==> src/rtl/dual_issue_scoreboard.sv <==
`default_nettype none
// ============================================================================
// Module      : dual_issue_scoreboard
// Description : Decode-stage issue control for a dual-issue pipeline. Keeps a
//               per-register count of in-flight writers, applies same-cycle
//               writeback releases as a bypass, and decides whether the
//               decoded pair issues both slots, only slot A, or neither.
// Revision    : 1.0 - initial release
// ============================================================================
module dual_issue_scoreboard #(
  parameter int NREG = 32,
  parameter int AW   = 5,
  parameter int CW   = 2
) (
  input  logic            clk,
  input  logic            reset_n,
  input  logic            a_valid,
  input  logic            a_we,
  input  logic [AW-1:0]   a_ra1,
  input  logic [AW-1:0]   a_ra2,
  input  logic [AW-1:0]   a_wa,
  input  logic            b_valid,
  input  logic            b_we,
  input  logic [AW-1:0]   b_ra1,
  input  logic [AW-1:0]   b_ra2,
  input  logic [AW-1:0]   b_wa,
  input  logic            ex_ready,
  input  logic            rel1,
  input  logic [AW-1:0]   rel1_wa,
  input  logic            rel2,
  input  logic [AW-1:0]   rel2_wa,
  output logic            issue_a,
  output logic            issue_b,
  output logic            b_hold,
  output logic [NREG-1:0] pending,
  output logic            err
);

  localparam logic [CW-1:0] CMAX = '1;

  // Register 0 is hardwired zero, so it owns no counter flop.
  logic [CW-1:0]   cnt_q [1:NREG-1];
  logic [CW-1:0]   cnt_d [1:NREG-1];
  logic [CW-1:0]   eff   [NREG];
  logic [CW:0]     dec_v;
  logic [NREG-1:0] under;
  logic [NREG-1:0] pending_q, pending_d;
  logic            err_q, err_d;
  logic            raw_a, raw_b, ovf_a, ovf_b, pair_raw, pair_waw;

  // Effective counts after this cycle's releases; releases land on the
  // falling edge in the register file, so they resolve hazards immediately.
  always_comb begin
    eff[0] = '0;
    under  = '0;
    dec_v  = '0;
    for (int r = 1; r < NREG; r++) begin
      dec_v = (CW+1)'(rel1 && (rel1_wa == AW'(r))) + (CW+1)'(rel2 && (rel2_wa == AW'(r)));
      if (dec_v > {1'b0, cnt_q[r]}) begin
        eff[r]   = '0;
        under[r] = 1'b1;
      end else begin
        eff[r] = CW'({1'b0, cnt_q[r]} - dec_v);
      end
    end
  end

  // Hazard detection and the issue decision for the decoded pair.
  always_comb begin
    raw_a    = ((a_ra1 != '0) && (eff[a_ra1] != '0)) ||
               ((a_ra2 != '0) && (eff[a_ra2] != '0));
    raw_b    = ((b_ra1 != '0) && (eff[b_ra1] != '0)) ||
               ((b_ra2 != '0) && (eff[b_ra2] != '0));
    ovf_a    = a_we && (a_wa != '0) && (eff[a_wa] == CMAX);
    ovf_b    = b_we && (b_wa != '0) && (eff[b_wa] == CMAX);
    pair_raw = a_we && (a_wa != '0) && ((b_ra1 == a_wa) || (b_ra2 == a_wa));
    pair_waw = a_we && b_we && (a_wa == b_wa) && (a_wa != '0);
    issue_a  = reset_n && ex_ready && a_valid && !raw_a && !ovf_a;
    issue_b  = issue_a && b_valid && !raw_b && !ovf_b && !pair_raw && !pair_waw;
    b_hold   = issue_a && b_valid && !issue_b;
  end

  // Next counts: released count plus at most one new writer per register
  // (a same-register pair is blocked by the WAW check).
  always_comb begin
    pending_d    = '0;
    for (int r = 1; r < NREG; r++) begin
      cnt_d[r]     = eff[r]
                   + CW'(issue_a && a_we && (a_wa == AW'(r)))
                   + CW'(issue_b && b_we && (b_wa == AW'(r)));
      pending_d[r] = (cnt_d[r] != '0);
    end
    err_d = err_q | (|under);
  end

  generate
    for (genvar r = 1; r < NREG; r++) begin : g_cnt
      // Per-register pending-writer counter.
      always_ff @(posedge clk or negedge reset_n) begin
        if (!reset_n) cnt_q[r] <= '0;
        else          cnt_q[r] <= cnt_d[r];
      end
    end
  endgenerate

  // Registered pending map and sticky underflow flag.
  always_ff @(posedge clk or negedge reset_n) begin
    if (!reset_n) begin
      pending_q <= '0;
      err_q     <= 1'b0;
    end else begin
      pending_q <= pending_d;
      err_q     <= err_d;
    end
  end

  assign pending = pending_q;
  assign err     = err_q;

endmodule
`default_nettype wire

==> config.mk <==
export PLATFORM = ihp-sg13g2
export DESIGN_NAME = dual_issue_scoreboard
export DESIGN_NICKNAME = d
export VERILOG_FILES = /design/src/rtl/dual_issue_scoreboard.sv
export SDC_FILE = /design/constraint.sdc
export NUM_CORES = 1
export LEC_CHECK = 0
export BUFFER_PORTS_ARGS = -buffer_cell sg13g2_buf_2
export CELL_PAD_IN_SITES_DETAIL_PLACEMENT = 1
export CELL_PAD_IN_SITES_GLOBAL_PLACEMENT = 1
export CORE_UTILIZATION = 35
export DETAILED_ROUTE_END_ITERATION = 10
export GPL_TIMING_DRIVEN = 1
export PLACE_DENSITY_LB_ADDON = 0.1
export SETUP_SLACK_MARGIN = 0.05
export SYNTH_ARGS = -nofsm -noshare
export SYNTH_HDL_FRONTEND = slang
export SYNTH_SLANG_ARGS = --single-unit
==> constraint.sdc <==
create_clock -name clk -period 9.1 [get_ports clk]
set_input_delay 2.73 -clock clk [delete_from_list [all_inputs] [get_ports clk]]
set_output_delay 2.73 -clock clk [all_outputs]
set_load 0.01 [all_outputs]
==> ihp-sg13g2_excerpts/config.mk <==
# Excerpt of ihp-sg13g2/config.mk
# A value set with ?= is a default, which the design's own settings replace.
export DONT_USE_CELLS += \
sg13g2_lgcp_1 \
sg13g2_sighold \
sg13g2_slgcp_1 \
sg13g2_dfrbp_2
export IO_PLACER_V ?= Metal2
export IO_PLACER_H ?= Metal3
export MIN_ROUTING_LAYER    ?= Metal2
export MAX_ROUTING_LAYER    ?= Metal5
==> ihp-sg13g2_excerpts/tech.lef <==
# Excerpt of ihp-sg13g2/lef/sg13g2_tech.lef
LAYER Metal2
  TYPE ROUTING ;
  DIRECTION VERTICAL ;
  PITCH 0.48 ;
  WIDTH 0.20 ;
END Metal2
LAYER Metal3
  TYPE ROUTING ;
  DIRECTION HORIZONTAL ;
  PITCH 0.42 ;
  WIDTH 0.20 ;
END Metal3
LAYER Metal4
  TYPE ROUTING ;
  DIRECTION VERTICAL ;
  PITCH 0.48 ;
  WIDTH 0.20 ;
END Metal4
LAYER Metal5
  TYPE ROUTING ;
  DIRECTION HORIZONTAL ;
  PITCH 0.42 ;
  WIDTH 0.20 ;
END Metal5
# Excerpt of ihp-sg13g2/lef/sg13g2_stdcell.lef
SITE CoreSite
  CLASS CORE ;
  SIZE 0.48 BY 3.78 ;
END CoreSite
==> ihp-sg13g2_excerpts/setRC.tcl <==
# Excerpt of ihp-sg13g2/setRC.tcl
# kohm/um and pF/um, for estimates until the routed wires are extracted.
set_layer_rc -layer Metal2 -resistance 2.53519E-03 -capacitance 1.69121E-04
set_layer_rc -layer Metal3 -resistance 1.54329E-03 -capacitance 1.82832E-04
set_layer_rc -layer Metal4 -resistance 6.31424E-04 -capacitance 1.66454E-04
set_layer_rc -layer Metal5 -resistance 6.84051E-04 -capacitance 8.57431E-05
set_wire_rc -signal -resistance 2.07259E-03 -capacitance 1.73072E-04
set_wire_rc -clock -resistance 2.48603E-03 -capacitance 1.44812E-04
==> ihp-sg13g2_excerpts/cells.lib <==
/* An excerpt, not the whole library; the values are those that the flow read. Cells: for some kinds
   of gate, the type with the most total area after synthesis of the first run. It also covers part
   of the worst setup path after layout of the first run. Delay tables are given for some arcs of
   that path. Where several tables fit an arc's edges, the slowest sets its delay; tables that set
   no delay on this path are left out. The other tables are samples, cut to their first index
   points. Other cells, attributes and tables are omitted. */
/* ihp-sg13g2/lib/sg13g2_stdcell_typ_1p20V_25C.lib */
library (sg13g2_stdcell_typ_1p20V_25C) {
  delay_model : table_lookup;
  capacitive_load_unit (1,pf);
  leakage_power_unit : "1pW";
  time_unit : "1ns";
  voltage_unit : "1V";
  nom_temperature : 25;
  nom_voltage : 1.2;
  operating_conditions (sg13g2_stdcell_typ_1p20V_25C) {
    process : 1;
    temperature : 25;
    voltage : 1.2;
  }
  lu_table_template (TIMING_DELAY_7x7ds1) {
    variable_1 : input_net_transition;
    variable_2 : total_output_net_capacitance;
  }
  power_lut_template (passive_POWER_7x1ds1) {
    variable_1 : input_transition_time;
  }
  cell (sg13g2_a221oi_1) {
    area : 14.5152;
    pin (Y) {
      direction : "output";
      function : "!((A1*A2)+(B1*B2)+C1)";
      max_capacitance : 0.3;
      timing () {
        related_pin : "A2";
        timing_sense : negative_unate;
        timing_type : combinational;
        when : "(A1 * B1 * !B2 * !C1)";
        cell_rise (TIMING_DELAY_7x7ds1) {
          index_1 ("0.0186, 0.0966, 0.174, 0.3294, 0.6408, 1.263, 2.5074");
          index_2 ("0.001, 0.0234, 0.039, 0.0648, 0.108, 0.18, 0.3");
          values ( \
            "0.118621, 0.318279, 0.455509, 0.682144, 1.06126, 1.69295, 2.74547", \
            "0.148888, 0.349803, 0.48724, 0.714417, 1.09371, 1.72585, 2.77782", \
            "0.16945, 0.373222, 0.510878, 0.738071, 1.11769, 1.74922, 2.80309", \
            "0.200227, 0.415539, 0.554807, 0.782205, 1.16219, 1.79458, 2.84683", \
            "0.241427, 0.486626, 0.633852, 0.867223, 1.24912, 1.88153, 2.93511", \
            "0.2868, 0.592015, 0.759565, 1.01333, 1.41199, 2.05194, 3.10514", \
            "0.339234, 0.742133, 0.949066, 1.24206, 1.68704, 2.36914, 3.44898" \
          );
        }
      }
    }
    pin (A1) {
      direction : "input";
      capacitance : 0.00296655;
    }
    pin (A2) {
      direction : "input";
      capacitance : 0.00300247;
    }
    pin (B1) {
      direction : "input";
      capacitance : 0.00292453;
    }
    pin (B2) {
      direction : "input";
      capacitance : 0.00302059;
    }
    pin (C1) {
      direction : "input";
      capacitance : 0.0028559;
    }
  }
  cell (sg13g2_buf_1) {
    area : 7.2576;
    cell_leakage_power : 110.317;
    pin (X) {
      direction : "output";
      function : "A";
      max_capacitance : 0.3;
    }
    pin (A) {
      direction : "input";
      capacitance : 0.00226339;
    }
  }
  cell (sg13g2_dfrbpq_1) {
    area : 48.9888;
    cell_leakage_power : 510.516;
    pin (Q) {
      direction : "output";
      function : "IQ";
      max_capacitance : 0.3;
    }
    pin (CLK) {
      direction : "input";
      capacitance : 0.00276968;
      internal_power () {
        rise_power (passive_POWER_7x1ds1) {
          index_1 ("0.0186, 0.0966, 0.174");
          values ( \
            "0.0110468, 0.0106605, 0.0106869" \
          );
        }
      }
    }
    pin (D) {
      direction : "input";
      capacitance : 0.00141962;
    }
    pin (RESET_B) {
      direction : "input";
      capacitance : 0.00508666;
    }
    ff (IQ,IQN) {
      clear : "RESET_B'";
      clocked_on : "CLK";
      next_state : "D";
    }
  }
  cell (sg13g2_nand3_1) {
    area : 9.072;
    cell_leakage_power : 87.1848;
    pin (Y) {
      direction : "output";
      function : "!(A*B*C)";
      max_capacitance : 0.3;
    }
    pin (A) {
      direction : "input";
      capacitance : 0.00287977;
    }
    pin (B) {
      direction : "input";
      capacitance : 0.00300949;
    }
    pin (C) {
      direction : "input";
      capacitance : 0.00297917;
    }
  }
  cell (sg13g2_nand3b_1) {
    area : 12.7008;
    pin (Y) {
      direction : "output";
      function : "!(!A_N*B*C)";
      max_capacitance : 0.3;
      timing () {
        related_pin : "C";
        timing_sense : negative_unate;
        timing_type : combinational;
        cell_fall (TIMING_DELAY_7x7ds1) {
          index_1 ("0.0186, 0.0966, 0.174, 0.3294, 0.6408, 1.263, 2.5074");
          index_2 ("0.001, 0.0234, 0.039, 0.0648, 0.108, 0.18, 0.3");
          values ( \
            "0.0602347, 0.196311, 0.289526, 0.443685, 0.701302, 1.13078, 1.84671", \
            "0.0852217, 0.226951, 0.320666, 0.475036, 0.733121, 1.16292, 1.87931", \
            "0.10193, 0.253028, 0.347963, 0.502714, 0.761096, 1.19073, 1.90678", \
            "0.125252, 0.297875, 0.3982, 0.556315, 0.81563, 1.24579, 1.96327", \
            "0.156048, 0.372453, 0.48493, 0.655241, 0.923731, 1.35708, 2.07363", \
            "0.194118, 0.488339, 0.623842, 0.820704, 1.115, 1.57035, 2.29791", \
            "0.252543, 0.653643, 0.835225, 1.07949, 1.42691, 1.93549, 2.71271" \
          );
        }
      }
    }
    pin (A_N) {
      direction : "input";
      capacitance : 0.00222256;
    }
    pin (B) {
      direction : "input";
      capacitance : 0.00297309;
    }
    pin (C) {
      direction : "input";
      capacitance : 0.00298984;
    }
  }
  cell (sg13g2_nor2_1) {
    area : 7.2576;
    cell_leakage_power : 82.9235;
    pin (Y) {
      direction : "output";
      function : "!(A+B)";
      max_capacitance : 0.3;
    }
    pin (A) {
      direction : "input";
      capacitance : 0.00304068;
    }
    pin (B) {
      direction : "input";
      capacitance : 0.00291906;
    }
  }
  cell (sg13g2_nor4_1) {
    area : 10.8864;
    pin (Y) {
      direction : "output";
      function : "!(A+B+C+D)";
      max_capacitance : 0.3;
      timing () {
        related_pin : "C";
        timing_sense : negative_unate;
        timing_type : combinational;
        cell_rise (TIMING_DELAY_7x7ds1) {
          index_1 ("0.0186, 0.0966, 0.174, 0.3294, 0.6408, 1.263, 2.5074");
          index_2 ("0.001, 0.0234, 0.039, 0.0648, 0.108, 0.18, 0.3");
          values ( \
            "0.0976314, 0.364548, 0.54786, 0.850522, 1.35733, 2.20188, 3.60953", \
            "0.121566, 0.390387, 0.574334, 0.877756, 1.38513, 2.22972, 3.63807", \
            "0.138547, 0.414868, 0.598958, 0.902999, 1.41077, 2.25563, 3.66303", \
            "0.163263, 0.464243, 0.65016, 0.954189, 1.46602, 2.3075, 3.71508", \
            "0.196513, 0.553397, 0.750414, 1.06015, 1.56927, 2.41505, 3.82401", \
            "0.248166, 0.692321, 0.918785, 1.25439, 1.78005, 2.62844, 4.03674", \
            "0.331906, 0.897811, 1.17703, 1.5711, 2.1554, 3.04668, 4.46944" \
          );
        }
      }
    }
    pin (A) {
      direction : "input";
      capacitance : 0.00298675;
    }
    pin (B) {
      direction : "input";
      capacitance : 0.003003;
    }
    pin (C) {
      direction : "input";
      capacitance : 0.00297233;
    }
    pin (D) {
      direction : "input";
      capacitance : 0.00283259;
    }
  }
  cell (sg13g2_o21ai_1) {
    area : 9.072;
    cell_leakage_power : 126.64;
    pin (Y) {
      direction : "output";
      function : "!((A1+A2)*B1)";
      max_capacitance : 0.3;
    }
    pin (A1) {
      direction : "input";
      capacitance : 0.00337155;
    }
    pin (A2) {
      direction : "input";
      capacitance : 0.0033406;
    }
    pin (B1) {
      direction : "input";
      capacitance : 0.00320963;
    }
  }
}
# Yosys cells after proc, flatten, opt, wreduce, memory -nomap -nowiden

Cells that the tools add are included.
Widths: inputs -> output; s select.

Bits in registers: 94
Bits of input ports: 49
Output and inout port bits: 36
Word-level logic and storage cells: 610

Add/sub/neg operators: 124
Order comparisons: 37
Equality and inequality tests: 129
Multiplexer cells: 80
Bitwise gates (word level): 7
Reduce and logical (&&, ||, !) cells: 200

Operators with widths:

| kind               | number |
|---|---|
| $eq 5x5->1 const B | 64 |
| $eq 5x4->1 const B | 32 |
| $logic_and 1x1->1  | 148 |
| $add 2x1->2        | 62 |
| $mux 2             | 43 |
| $eq 5x3->1 const B | 16 |
| $reduce_bool 2->1  | 35 |
| $add 1x1->2        | 31 |
| $gt 2x2->1         | 31 |
| $sub 2x2->2        | 31 |
| $bmux 2 s5         | 6 |
| $eq 5x2->1 const B | 8 |
| $ge 6x6->1 const B | 6 |
| $not 5->6          | 6 |
| $mux 1             | 31 |
| $reduce_or 31->1   | 1 |
| $reduce_bool 5->1  | 6 |
| $eq 5x1->1 const B | 4 |
| $eq 5x5->1         | 3 |
| $logic_not 1->1    | 7 |
| $eq 2x2->1 const B | 2 |
| $logic_or 1x1->1   | 3 |
| $or 1x1->1         | 1 |

# Depth between registers and ports, before layout

Gate-level depths: netlist of the first run.

Depth after elaboration: 23
Gate-level depth with buffers: 21
Mapped depth without buffers: 12

# Worst setup path after synthesis of the first run

No wires, ideal clock.

Path type: input to output
From: in rel2
To: out b_hold
Arrival time: 4,572 ps
Data required time: 6,370 ps
Path slack: 1,798 ps
Stages: 16
Buffers on the path: 6
Path through: buf_4 -> nor2b_1 -> buf_4 -> nand3_1 -> buf_4 -> and2_1 -> a221oi_1 -> nand2b_1 -> and4_1 -> nand4_1 -> a221oi_1 -> buf_2 -> and4_1 -> buf_2 -> buf_8 -> nor2b_1

Longest elaborated chain between the ends: 20
Elaborated cells on any way between the ends: 200
Those cells by class: add/sub (62); order compare (31); eq/ne (2); mux (49); reduce/logical (56)

RTL lines:

| what                                      | line   | source |
|---|---|---|
| from (decl)                               | 30     | `input logic rel2,` |
| $logic_and 1x1->1                         | 58     | `dec_v = (CW+1)'(rel1 && (rel1_wa == AW'(r))) + (CW+1)'(rel2 && (rel2_wa == AW'(r)));` |
| $add 1x1->2                               | 58     |  |
| $sub 2x2->2 or $gt 2x2->1 (tied branches) | 63, 59 |  |
| $mux 2                                    | 59     | `if (dec_v > {1'b0, cnt_q[r]}) begin` |
| $bmux 2 s5 (on tied branches)             | 70, 71 |  |
| $mux 2 (on tied branches) (2 in a row)    | 70, 71 |  |
| $reduce_bool 2->1 (on tied branches)      | 70, 71 |  |
| $logic_and 1x1->1 (on tied branches)      | 70, 71 |  |
| $logic_or 1x1->1                          | 70     | `raw_a = ((a_ra1 != '0) && (eff[a_ra1] != '0)) \|\|` |
| $logic_not 1->1                           | 78     | `issue_a = reset_n && ex_ready && a_valid && !raw_a && !ovf_a;` |
| $logic_and 1x1->1 (2 in a row)            | 78     |  |
| $logic_and 1x1->1                         | 79, 80 |  |
| $logic_and 1x1->1 (4 in a row)            | 79     | `issue_b = issue_a && b_valid && !raw_b && !ovf_b && !pair_raw && !pair_waw;` |
| $logic_not 1->1                           | 80     | `b_hold = issue_a && b_valid && !issue_b;` |
| $logic_and 1x1->1 *                       | 80     |  |
| to (decl)                                 | 34     | `output logic b_hold,` |

Every way passes the cells marked *; elsewhere a longest branch is shown, timed or not. The select of a mux whose other input is x is not followed.

# Worst setup path after layout of the first run

From: in rel1_wa[1]
To: out b_hold

Longest elaborated chain between the ends: 21
Elaborated cells on any way between the ends: 231
Those cells by class: add/sub (62); order compare (31); eq/ne (33); mux (49); reduce/logical (56)

RTL lines:

| what                                      | line   | source |
|---|---|---|
| from (decl)                               | 29     | `input logic [AW-1:0] rel1_wa,` |
| $eq 5x5->1 (tied with other cells)        | 58     |  |
| $logic_and 1x1->1                         | 58     |  |
| $add 1x1->2                               | 58     |  |
| $sub 2x2->2 or $gt 2x2->1 (tied branches) | 63, 59 |  |
| $mux 2                                    | 59     |  |
| $bmux 2 s5 (on tied branches)             | 70, 71 |  |
| $mux 2 (on tied branches) (2 in a row)    | 70, 71 |  |
| $reduce_bool 2->1 (on tied branches)      | 70, 71 |  |
| $logic_and 1x1->1 (on tied branches)      | 70, 71 |  |
| $logic_or 1x1->1                          | 70     |  |
| $logic_not 1->1                           | 78     |  |
| $logic_and 1x1->1 (2 in a row)            | 78     |  |
| $logic_and 1x1->1                         | 79, 80 |  |
| $logic_and 1x1->1 (4 in a row)            | 79     |  |
| $logic_not 1->1                           | 80     |  |
| $logic_and 1x1->1 *                       | 80     |  |

Marks and branches as above.

# Use of the excerpt's cells after synthesis of the first run

Instances and area:

| library cell                  | number | total area (um2) |
|---|---|---|
| dfrbpq_1                      | 94     | 4,604.9 |
| nand3_1                       | 140    | 1,270.1 |
| buf_1                         | 174    | 1,262.8 |
| o21ai_1                       | 125    | 1,134.0 |
| nor2_1                        | 151    | 1,095.9 |
| a221oi_1                      | 55     | 798.3 |
| nor4_1                        | 52     | 566.1 |
| nand3b_1                      | 18     | 228.6 |
| types not in the excerpt (36) | 1,202  | 13,013.9 |
| all cells                     | 2,011  | 23,974.6 |

# Slew, load and delay along the final worst setup path of the first run

Loads are pin plus wire capacitance. Wire resistance can move a delay away from a plain table lookup.

Path type: input to output
Arrival at the input port: 2.7300 ns

Arc by arc:

| library cell | arc    | transitions | input wire delay (ns) | input transition (ns) | load (pF) | cell delay (ns) | arrival at the output (ns) |
|---|---|---|---|---|---|---|---|
| buf_2        | A->X   | rise->rise  | 0.0000                | 0.0001                | 0.0179    | 0.0728          | 2.8029 |
| buf_1        | A->X   | rise->rise  | 0.0004                | 0.0459                | 0.0393    | 0.1712          | 2.9745 |
| nand3b_1     | C->Y   | rise->fall  | 0.0005                | 0.1651                | 0.0462    | 0.3869          | 3.3619 |
| nor3_1       | C->Y   | fall->rise  | 0.0024                | 0.3965                | 0.0343    | 0.4973          | 3.8616 |
| nor2_1       | A->Y   | rise->fall  | 0.0005                | 0.4813                | 0.0158    | 0.1992          | 4.0612 |
| nor2_1       | A->Y   | fall->rise  | 0.0001                | 0.1463                | 0.0232    | 0.2198          | 4.2812 |
| o21ai_1      | A2->Y  | rise->fall  | 0.0004                | 0.2081                | 0.0212    | 0.1949          | 4.4764 |
| nor4_1       | C->Y   | fall->rise  | 0.0008                | 0.1566                | 0.0199    | 0.3658          | 4.8430 |
| a21oi_1      | A1->Y  | rise->fall  | 0.0006                | 0.3798                | 0.0117    | 0.1977          | 5.0413 |
| a221oi_1     | A2->Y  | fall->rise  | 0.0002                | 0.1429                | 0.0371    | 0.4838          | 5.5252 |
| and4_1       | D->X   | rise->rise  | 0.0005                | 0.5108                | 0.0255    | 0.3429          | 5.8687 |
| nor2b_1      | B_N->Y | rise->rise  | 0.0006                | 0.1262                | 0.0062    | 0.1443          | 6.0136 |
| buf_2        | A->X   | rise->rise  | 0.0001                | 0.0950                | 0.0130    | 0.1113          | 6.1250 |

Arrival time: 6.1251 ns
Data required time: 6.3700 ns
Path slack: 0.2449 ns

==> flow_metrics.tcl, run 1 <==
set metrics [dict create \
    final_common_cell "nand2_1" \
    fin_util 0.348 \
    ys_seq_elements 94 \
    drv_fanout 1 \
    cts_made_buffers 17 \
    yosysUniqueCellTypes 44 \
    fin_crit_ps 8860 \
    start_util 0.357 \
    syn_avg_cell_area_um2 11.9 \
    dpl.hpwl_um 84500 \
    fin_nets 2009 \
    die_w_um 297 \
    synth.net_count 2060 \
    synth-seq-area-share 0.192 \
    p_leak_nw 2630 \
    place_congestion 0.647 \
    wl_per_cell_um 50.9 \
    fin_total_pwr_mw 1.32 \
    cts.clk_slew.worst_paths_ps 30 \
    ff_latch_area_mm2 0.00460 \
    drive_above_1_share 0.0791 \
    rsz0062_at_grt "false" \
    required_ps 6370 \
    track_usage 0.145 \
    finalSetupTns_ps 0 \
    grt_pass1_vias 15448 \
    endpoint_kind "output port" \
    fmax_ghz 0.113 \
    syn_to_final_growth_pct -2.57 \
    fp-row-count 68 \
    die-area_mm2 0.0881 \
    htreeDepth 4 \
    diodes 0 \
    cts_root_buf "buf_8" \
    drcViolationCount 0 \
    grt.overflow.total 0 \
    status "finished with violations" \
    fin_area_mm2 0.0234 \
    clkLatencyLatePin_ps 330 \
    irDropWorstVdd_uv 1480 \
    setup_viol 0 \
    ctsHoldBuffers 0 \
    core_mm2 0.0671 \
    fillCellCount 5133 \
    syn_inst 2011 \
    stdcell_count 1960 \
    post-route-period-util 0.973 \
    vias 15893 \
    skew_ps 26.2 \
    relSlewSlack 0.720 \
    n_tap_cell 0 \
    die_h_um 297 \
    cts_tree "done" \
    hold_class "reg2reg" \
    crit_path_start_kind "primary input" \
    path_max_fanout 8 \
    drt-vias-per-instance 8.11 \
    drt_pass1_iterations 5 \
    pin_count 85 \
    dp.cells 1941 \
    final_max_slew_viol_count 0 \
    ys_warn_count 1 \
    grt_max_degree 17 \
    final_cell_mix "171 x nand2_1, 151 x nor2_1, 148 x buf_1" \
    placed_area_mm2 0.0226 \
    drt-total-wl_um 99700 \
    maxCapViolations 0 \
    multiInputGateArea_mm2 0.0157 \
    cts.sinks 94 \
    drtIter0Drc 1554 \
    synthFlopType "dfrbpq_1" \
    grt_pass1_wl_um 137000 \
    cts_buffer_depth 2 \
    worstPathArrival_ps 6130 \
    grt_antenna_before_repair 0 \
    powerDensity_mw_per_mm2 56.7 \
    violations "fanout limit" \
    synth_area_mm2 0.0240 \
    final_hold_viol_count 0 \
    port_buffers 83 \
    critPathKind "in2out" \
    worst_slew_pin_slew_ps 703 \
    ant_nets 0 \
]
-- report_power, final --
part / total [mW] / internal (mW) / switching, mW
sequential: 0.617 / 0.596 / 0.0216
combinational: 0.289 / 0.0884 / 0.200
clock: 0.419 / 0.265 / 0.151
-- through the flow --
| step | worst slack, ps | hold slack [ps] |
|---|---|---|
| after floorplan | 1800 | 333 |
| after global placement | 461 | 345 |
| after detailed placement | 343 | 347 |
| after CTS | 319 | 357 |
| after global routing | 53.0 | 387 |
| final | 245 | 372 |
-- kinds of logic (layout without fill, tap and decap cells) --
group,count (synthesis),count (layout),share of synthesized area
AOI/OAI and AO/OA,408,408,0.178
DFF,94,94,0.192
muxes,22,22,0.0208
other,1,1,0.000303
xor gates and xnor gates,107,107,0.0648
buffers and inverters,376,325,0.151
and+or+nand+nor,1003,1003,0.392
-- routing by layer --
layer | vias up | wire length (um) | GRT usage
Metal5 | - | 933 | 0.00306
Metal4 | 61 | 10600 | 0.0249
Metal3 | 987 | 44300 | 0.230
Metal2 | 7843 | 43900 | 0.336
Metal1 | 7002 | - | -
-- cell usage after synthesis, types with 5 or more instances --
cell        n  area, um2
mux4_1      5        191
buf_2      52        472
and4_1     29        421
or4_1       7        102
inv_1      71        386
a21o_1     38        483
a221oi_1   55        798
buf_1     174       1260
xnor2_1    60        871
and2_1     67        608
a22oi_1    70        759
mux2_1     17        308
nand2_1   171       1240
or2_1      21        191
nand3b_1   18        229
dfrbpq_1   94       4600
nor3_2     22        359
and3_1     19        241
buf_8      32        755
nand2b_1   38        345
nand2_2     9       98.0
nor3_1     92        835
nor2b_1    39        354
o21ai_1   125       1130
nor2_1    151       1100
nor2_2      5       54.4
a21oi_1   117       1060
nand3_1   140       1270
buf_4      41        595
nand4_1   107       1160
nor4_1     52        566
xor2_1     47        682
or3_1       5       63.5
-- registers in the layout (all words and copies together), names as in the netlist --
signal and count:
cnt_q 62, pending 31, err 1
-- worst paths after layout --
path                             from           to  slack (ps)  cells after the start
setup / recovery           rel1_wa[1]       b_hold         240                     13
hold / removal              cnt_q[13]    cnt_q[13]         370                      2
setup reg to reg            cnt_q[56]    cnt_q[27]        5410                     13
hold reg to reg             cnt_q[13]    cnt_q[13]         370                      2
min in group asynchronous     reset_n  pending[18]        2660                      1
max in group asynchronous     reset_n    cnt_q[46]        5360                      5
-- critical path, stage by stage --
cell      delay [ps]
buf_2             70
buf_1            170
nand3b_1         390
nor3_1           500
nor2_1           200
nor2_1           220
o21ai_1          190
nor4_1           370
a21oi_1          200
a221oi_1         480
and4_1           340
nor2b_1          140
buf_2            110
-- what timing repair did --
item,in CTS,in global routing
setup endpoints to repair,0,1
setup buffers,0,0
gates resized for setup,0,1
hold endpoints to repair,0,0
-- layout make-up --
| cell class | count | share of cell area |
|---|---|---|
| clock buffer | 17 | 0.0321 |
| clock inverter | 2 | 0.000466 |
| inverter | 74 | 0.0175 |
| multi-input combinational | 1540 | 0.674 |
| sequential | 94 | 0.197 |
| tie | 1 | 0.000311 |
| timing repair buffer | 232 | 0.0786 |
No activity file was read; power rests on OpenSTA's default activity.
==> inputs of run 2 (changes only) <==
--- a/config.mk
+++ b/config.mk
@@ -8,7 +8,7 @@
 export BUFFER_PORTS_ARGS = -buffer_cell sg13g2_buf_2
 export CELL_PAD_IN_SITES_DETAIL_PLACEMENT = 1
 export CELL_PAD_IN_SITES_GLOBAL_PLACEMENT = 1
-export CORE_UTILIZATION = 35
+export CORE_UTILIZATION = 50
 export DETAILED_ROUTE_END_ITERATION = 10
 export GPL_TIMING_DRIVEN = 1
 export PLACE_DENSITY_LB_ADDON = 0.1
==> run 2 against run 1 <==
The flow still finishes with violations (fanout limit). Register-to-register slack better by 20 ps. Clock power rose by 1%. Sequential power about the same. Count of clock-buffer cells in the layout is the same. First-iteration DRC count rose by 9.9%. Maximum frequency is 0.46% higher. Setup slack better by 40 ps. Combinational power decreased by 2%. Global-route usage rose by 3.7 points. Sequential share of layout area rose by 0.074 points. Highest routed layer unchanged. Total power fell by 0.13%. Die area shrank 27%.
==> flow_metrics.tcl, run 2 (synthesis gave the netlist of run 1 again) <==
set metrics [dict create \
    cts.clk_slew.worst_paths_ps 30 \
    clkLatencyLatePin_ps 310 \
    metal3_wirelength_um 38900 \
    final_hold_viol_count 0 \
    track_usage 0.182 \
    fin_crit_ps 8810 \
    drt-total-wl_um 90900 \
    worst_slew_pin_slew_ps 725 \
    drcViolationCount 0 \
    place_congestion 0.714 \
    cts_made_buffers 17 \
    n_tap_cell 0 \
    grt_antenna_before_repair 0 \
    path_max_fanout 8 \
    htreeDepth 4 \
    core_mm2 0.0471 \
    fin_nets 1998 \
    port_buffers 83 \
    drv_fanout 1 \
    cts_resized 0 \
    stdcell_count 1949 \
    wl_per_cell_um 46.7 \
    fin_hold_ws_ps 358 \
    slowest_stage "nor3_1" \
    endpoint_kind "output port" \
    die_h_um 254 \
    cts_root_buf "buf_8" \
    wl_metal2_um 37400 \
    drt_pass1_iterations 5 \
    start_util 0.510 \
    fin_util 0.495 \
    pin_count 85 \
    regMostFlops "cnt_q" \
    drt-vias-per-instance 8.21 \
    drtIter0Drc 1708 \
    dp.cells 1930 \
    maxCapViolations 0 \
    required_ps 6370 \
    crit_path_cell_trace "buf_2 -> buf_1 -> buf_1 -> inv_2 -> buf_1 -> buf_1 -> nor3_1 -> a221oi_1 -> a21oi_1 -> a22oi_1 -> nand3_1 -> nand4_1 -> a221oi_1 -> and4_1 -> nor2b_1 -> buf_2" \
    status "finished with violations" \
    die_w_um 254 \
    top_layer "Metal5" \
    fmax_ghz 0.113 \
    final_cell_mix "171 x nand2_1, 151 x nor2_1, 140 x nand3_1" \
    worstPathArrival_ps 6080 \
    fp-row-count 57 \
    ctsHoldBuffers 0 \
    crit_top_cell "buf_1" \
    powerDensity_mw_per_mm2 56.9 \
    cts_post_setup_buffers_inserted 0 \
    cts.sinks 94 \
    grt_pass1_wl_um 128000 \
    critPathKind "in2out" \
    p_leak_nw 1370 \
    irDropWorstVdd_uv 1200 \
    drive_above_1_share 0.0790 \
    die-area_mm2 0.0645 \
    vias 15994 \
    diodes 0 \
    relSlewSlack 0.711 \
    cts_buffer_depth 2 \
    hold_class "reg2reg" \
    cts_tree "done" \
    grt_pass1_vias 15166 \
    crit_path_start_kind "primary input" \
    final_common_cell "nand2_1" \
    dpl.hpwl_um 76300 \
    crit_path_max_incr_delay_ps 470 \
    largest_reg_flops 62 \
    syn_to_final_growth_pct -2.94 \
    metal4_length_um 13200 \
    post-route-period-util 0.969 \
    ant_nets 0 \
    skew_ps 7.99 \
    rsz0062_at_grt "false" \
    finalSetupTns_ps 0 \
    violations "fanout limit" \
    setup_viol 0 \
    final_max_slew_viol_count 0 \
    grt_max_degree 17 \
    grt.overflow.total 0 \
]
-- run 2: cell types whose count changed in the layout (fill, tap and decap cells not counted), sizes merged --
cell	before	now
buf	249	238
-- run 2: metal layers --
| metal | up-vias | global-route usage |
|---|---|---|
| Metal1 | 6977 | - |
| Metal2 | 7661 | 0.410 |
| Metal3 | 1249 | 0.281 |
| Metal4 | 107 | 0.0515 |
| Metal5 | - | 0.00433 |
-- run 2: path summary, 6_finish.rpt --
| path | start | to | slack [ps] | cells after the start |
|---|---|---|---|---|
| setup / recovery | rel1_wa[0] | b_hold | 290 | 16 |
| hold / removal | cnt_q[29] | cnt_q[29] | 360 | 2 |
| setup reg to reg | cnt_q[7] | cnt_q[46] | 5430 | 16 |
| hold reg to reg | cnt_q[29] | cnt_q[29] | 360 | 2 |
| max in group asynchronous | reset_n | pending[5] | 5190 | 6 |
| min in group asynchronous | reset_n | pending[18] | 2840 | 2 |
-- run 2: worst max-delay path, delay by kind of cell --
family | cells | cell delay [ps]
and+or+nand+nor | 5 | 1310
AOI/OAI and AO/OA | 4 | 1040
buffers and inverters | 7 | 990
-- run 2: cell type report --
type,instances,area (um2)
Tie cell,1,7.26
Clock inverter,2,10.9
Timing Repair Buffer,221,1760
Multi-Input combinational cell,1540,15700
Sequential cell,94,4600
Clock buffer,17,749
Fill cell,3577,23800
Inverter,74,408
-- run 2: per-stage QoR --
step                      worst slack [ps]  power (mW)  area (um2)
final                                  285        1.32       23300
after floorplan                       1800       0.811       24000
after CTS                              481        1.31       23300
after detailed placement               485       0.891       22500
after global routing                   165        1.36       23300
after global placement                 511       0.886       22500
-- run 2: power breakdown --
group	switching, mW	internal (mW)
Sequential	0.0186	0.596
Clock	0.159	0.265
Combinational	0.196	0.0880
Total	0.374	0.948
==> inputs of run 3 (changes only) <==
--- a/config.mk
+++ b/config.mk
@@ -8,11 +8,11 @@
 export BUFFER_PORTS_ARGS = -buffer_cell sg13g2_buf_2
 export CELL_PAD_IN_SITES_DETAIL_PLACEMENT = 1
 export CELL_PAD_IN_SITES_GLOBAL_PLACEMENT = 1
-export CORE_UTILIZATION = 50
+export CORE_UTILIZATION = 53
 export DETAILED_ROUTE_END_ITERATION = 10
 export GPL_TIMING_DRIVEN = 1
 export PLACE_DENSITY_LB_ADDON = 0.1
-export SETUP_SLACK_MARGIN = 0.05
+export RECOVER_POWER = 100
 export SYNTH_ARGS = -nofsm -noshare
 export SYNTH_HDL_FRONTEND = slang
 export SYNTH_SLANG_ARGS = --single-unit
==> run 3 against run 2 <==
The run still ends with fanout limit unresolved. Global-route usage rose by 0.81 points. Clock skew rose by 0.89 ps. Sequential share of layout area is 0.054 points higher. Flip-flop and latch count did not move. Critical path depth decreased by 3. Combinational power barely moved. Setup slack improved by 240 ps. Utilization grew 3.2 points. First-iteration DRC count is 17% higher. Maximum frequency up 2.9%. Count of clock-buffer cells in the layout unchanged. Total power down 0.68%. Critical endpoint unchanged. Largest cell class unchanged. Largest power group unchanged. Highest routed layer unchanged.
==> flow_metrics.tcl, run 3 (synthesis gave the netlist of run 1 again) <==
set metrics [dict create \
    pre_cts_ws_ps 652 \
    drtIter0Drc 2006 \
    grt_pass1_vias 15059 \
    setup_ws_ps 530 \
    crit_path_start_kind "primary input" \
    hold_class "reg2reg" \
    grt.overflow.total 0 \
    maxCapViolations 0 \
    drt-total-wl_um 90300 \
    crit_path_cell_trace "buf_1 -> buf_1 -> nand3b_1 -> nor3_1 -> a221oi_1 -> a21oi_1 -> a22oi_1 -> nand4_1 -> nand4_1 -> a221oi_1 -> and4_1 -> nor2b_1 -> buf_1" \
    cts_made_buffers 17 \
    cts.clk_slew.worst_paths_ps 30 \
    endpoint_kind "output port" \
    grt_antenna_before_repair 0 \
    syn_to_final_growth_pct -3.20 \
    regMostFlops "cnt_q" \
    powerDensity_mw_per_mm2 56.6 \
    fp-row-count 55 \
    grt_pass1_wl_um 127000 \
    grt_max_degree 17 \
    die_w_um 248 \
    ctsHoldBuffers 0 \
    fin_total_pwr_mw 1.31 \
    n_tap_cell 0 \
    post-route-period-util 0.942 \
    dpl.hpwl_um 75600 \
    slowest_stage "nor3_1" \
    vias 16287 \
    htreeDepth 4 \
    die-area_mm2 0.0614 \
    pin_count 85 \
    setup_viol 0 \
    final_max_slew_viol_count 0 \
    fin_nets 2001 \
    final_common_cell "buf_1" \
    fin_util 0.526 \
    required_ps 6370 \
    final_cell_mix "177 x buf_1, 176 x nand2_1, 151 x nor2_1" \
    drt_pass1_iterations 5 \
    track_usage 0.190 \
    cts_root_buf "buf_8" \
    fin_crit_ps 8570 \
    worst_slew_pin_slew_ps 813 \
    fin_area_mm2 0.0232 \
    stdcell_count 1952 \
    cts_buffer_depth 2 \
    placed_area_mm2 0.0225 \
    drive_above_1_share 0.0569 \
    port_buffers 83 \
    wl_per_cell_um 46.3 \
    critPathKind "in2out" \
    core_mm2 0.0441 \
    cts_post_setup_buffers_inserted 0 \
    crit_path_max_incr_delay_ps 670 \
    fin_hold_ws_ps 333 \
    violations "fanout limit" \
    drt-vias-per-instance 8.34 \
    relSlewSlack 0.676 \
    start_util 0.544 \
    place_congestion 0.671 \
    largest_reg_flops 62 \
    finalSetupTns_ps 0 \
    drv_fanout 1 \
    cts_resized 0 \
    crit_top_cell "buf_1" \
    ant_nets 0 \
    dp.cells 1933 \
    p_leak_nw 1190 \
    drcViolationCount 0 \
    clkLatencyLatePin_ps 310 \
    irDropWorstVdd_uv 2750 \
    final_hold_viol_count 0 \
    cts.sinks 94 \
    path_max_fanout 8 \
    fmax_ghz 0.117 \
    cts_tree "done" \
    status "finished with violations" \
    skew_ps 8.88 \
    diodes 0 \
    worstPathArrival_ps 5840 \
    die_h_um 248 \
    rsz0062_at_grt "false" \
]
## run 3: cell count changes in the layout (fill, tap and decap cells not counted), sizes merged
cell  change
buf       +3
## run 3: layout make-up
| class | count | area, um2 |
|---|---|---|
| clock buffer | 17 | 749 |
| clock inverter | 2 | 10.9 |
| fill | 3364 | 20900 |
| inverter | 74 | 408 |
| multi-input combinational | 1540 | 15700 |
| sequential | 94 | 4600 |
| tie | 1 | 7.26 |
| timing repair buffer | 224 | 1710 |
## run 3: path summary, 6_finish.rpt
path                                 start   endpoint  slack [ps]  cells after the start
worst min-delay path             cnt_q[11]  cnt_q[11]         330                      2
worst max register to register   cnt_q[12]  cnt_q[25]        5660                     14
min in group asynchronous          reset_n   cnt_q[5]        2880                      2
max in group asynchronous          reset_n  cnt_q[12]        5290                      5
worst max-delay path            rel1_wa[4]     b_hold         530                     13
worst min register to register   cnt_q[11]  cnt_q[11]         330                      2
## run 3: routing by layer
metal   wire length [um]  GRT usage  vias up
Metal1                 -          -     6983
Metal2             36200      0.435     7677
Metal3             37300      0.284     1466
Metal4             14800     0.0559      161
Metal5              1980    0.00734        -
## run 3: worst max-delay path: cells and delay by family
kind,cells,cell delay (ps)
AND/OR/NAND/NOR,6,1630
AO/OA/AOI/OAI,4,1010
buffers and inverters,3,470
## run 3: report_power, final
group	switching, mW	internal (mW)
clock network	0.152	0.264
logic	0.196	0.0858
registers	0.0189	0.596
total	0.367	0.946
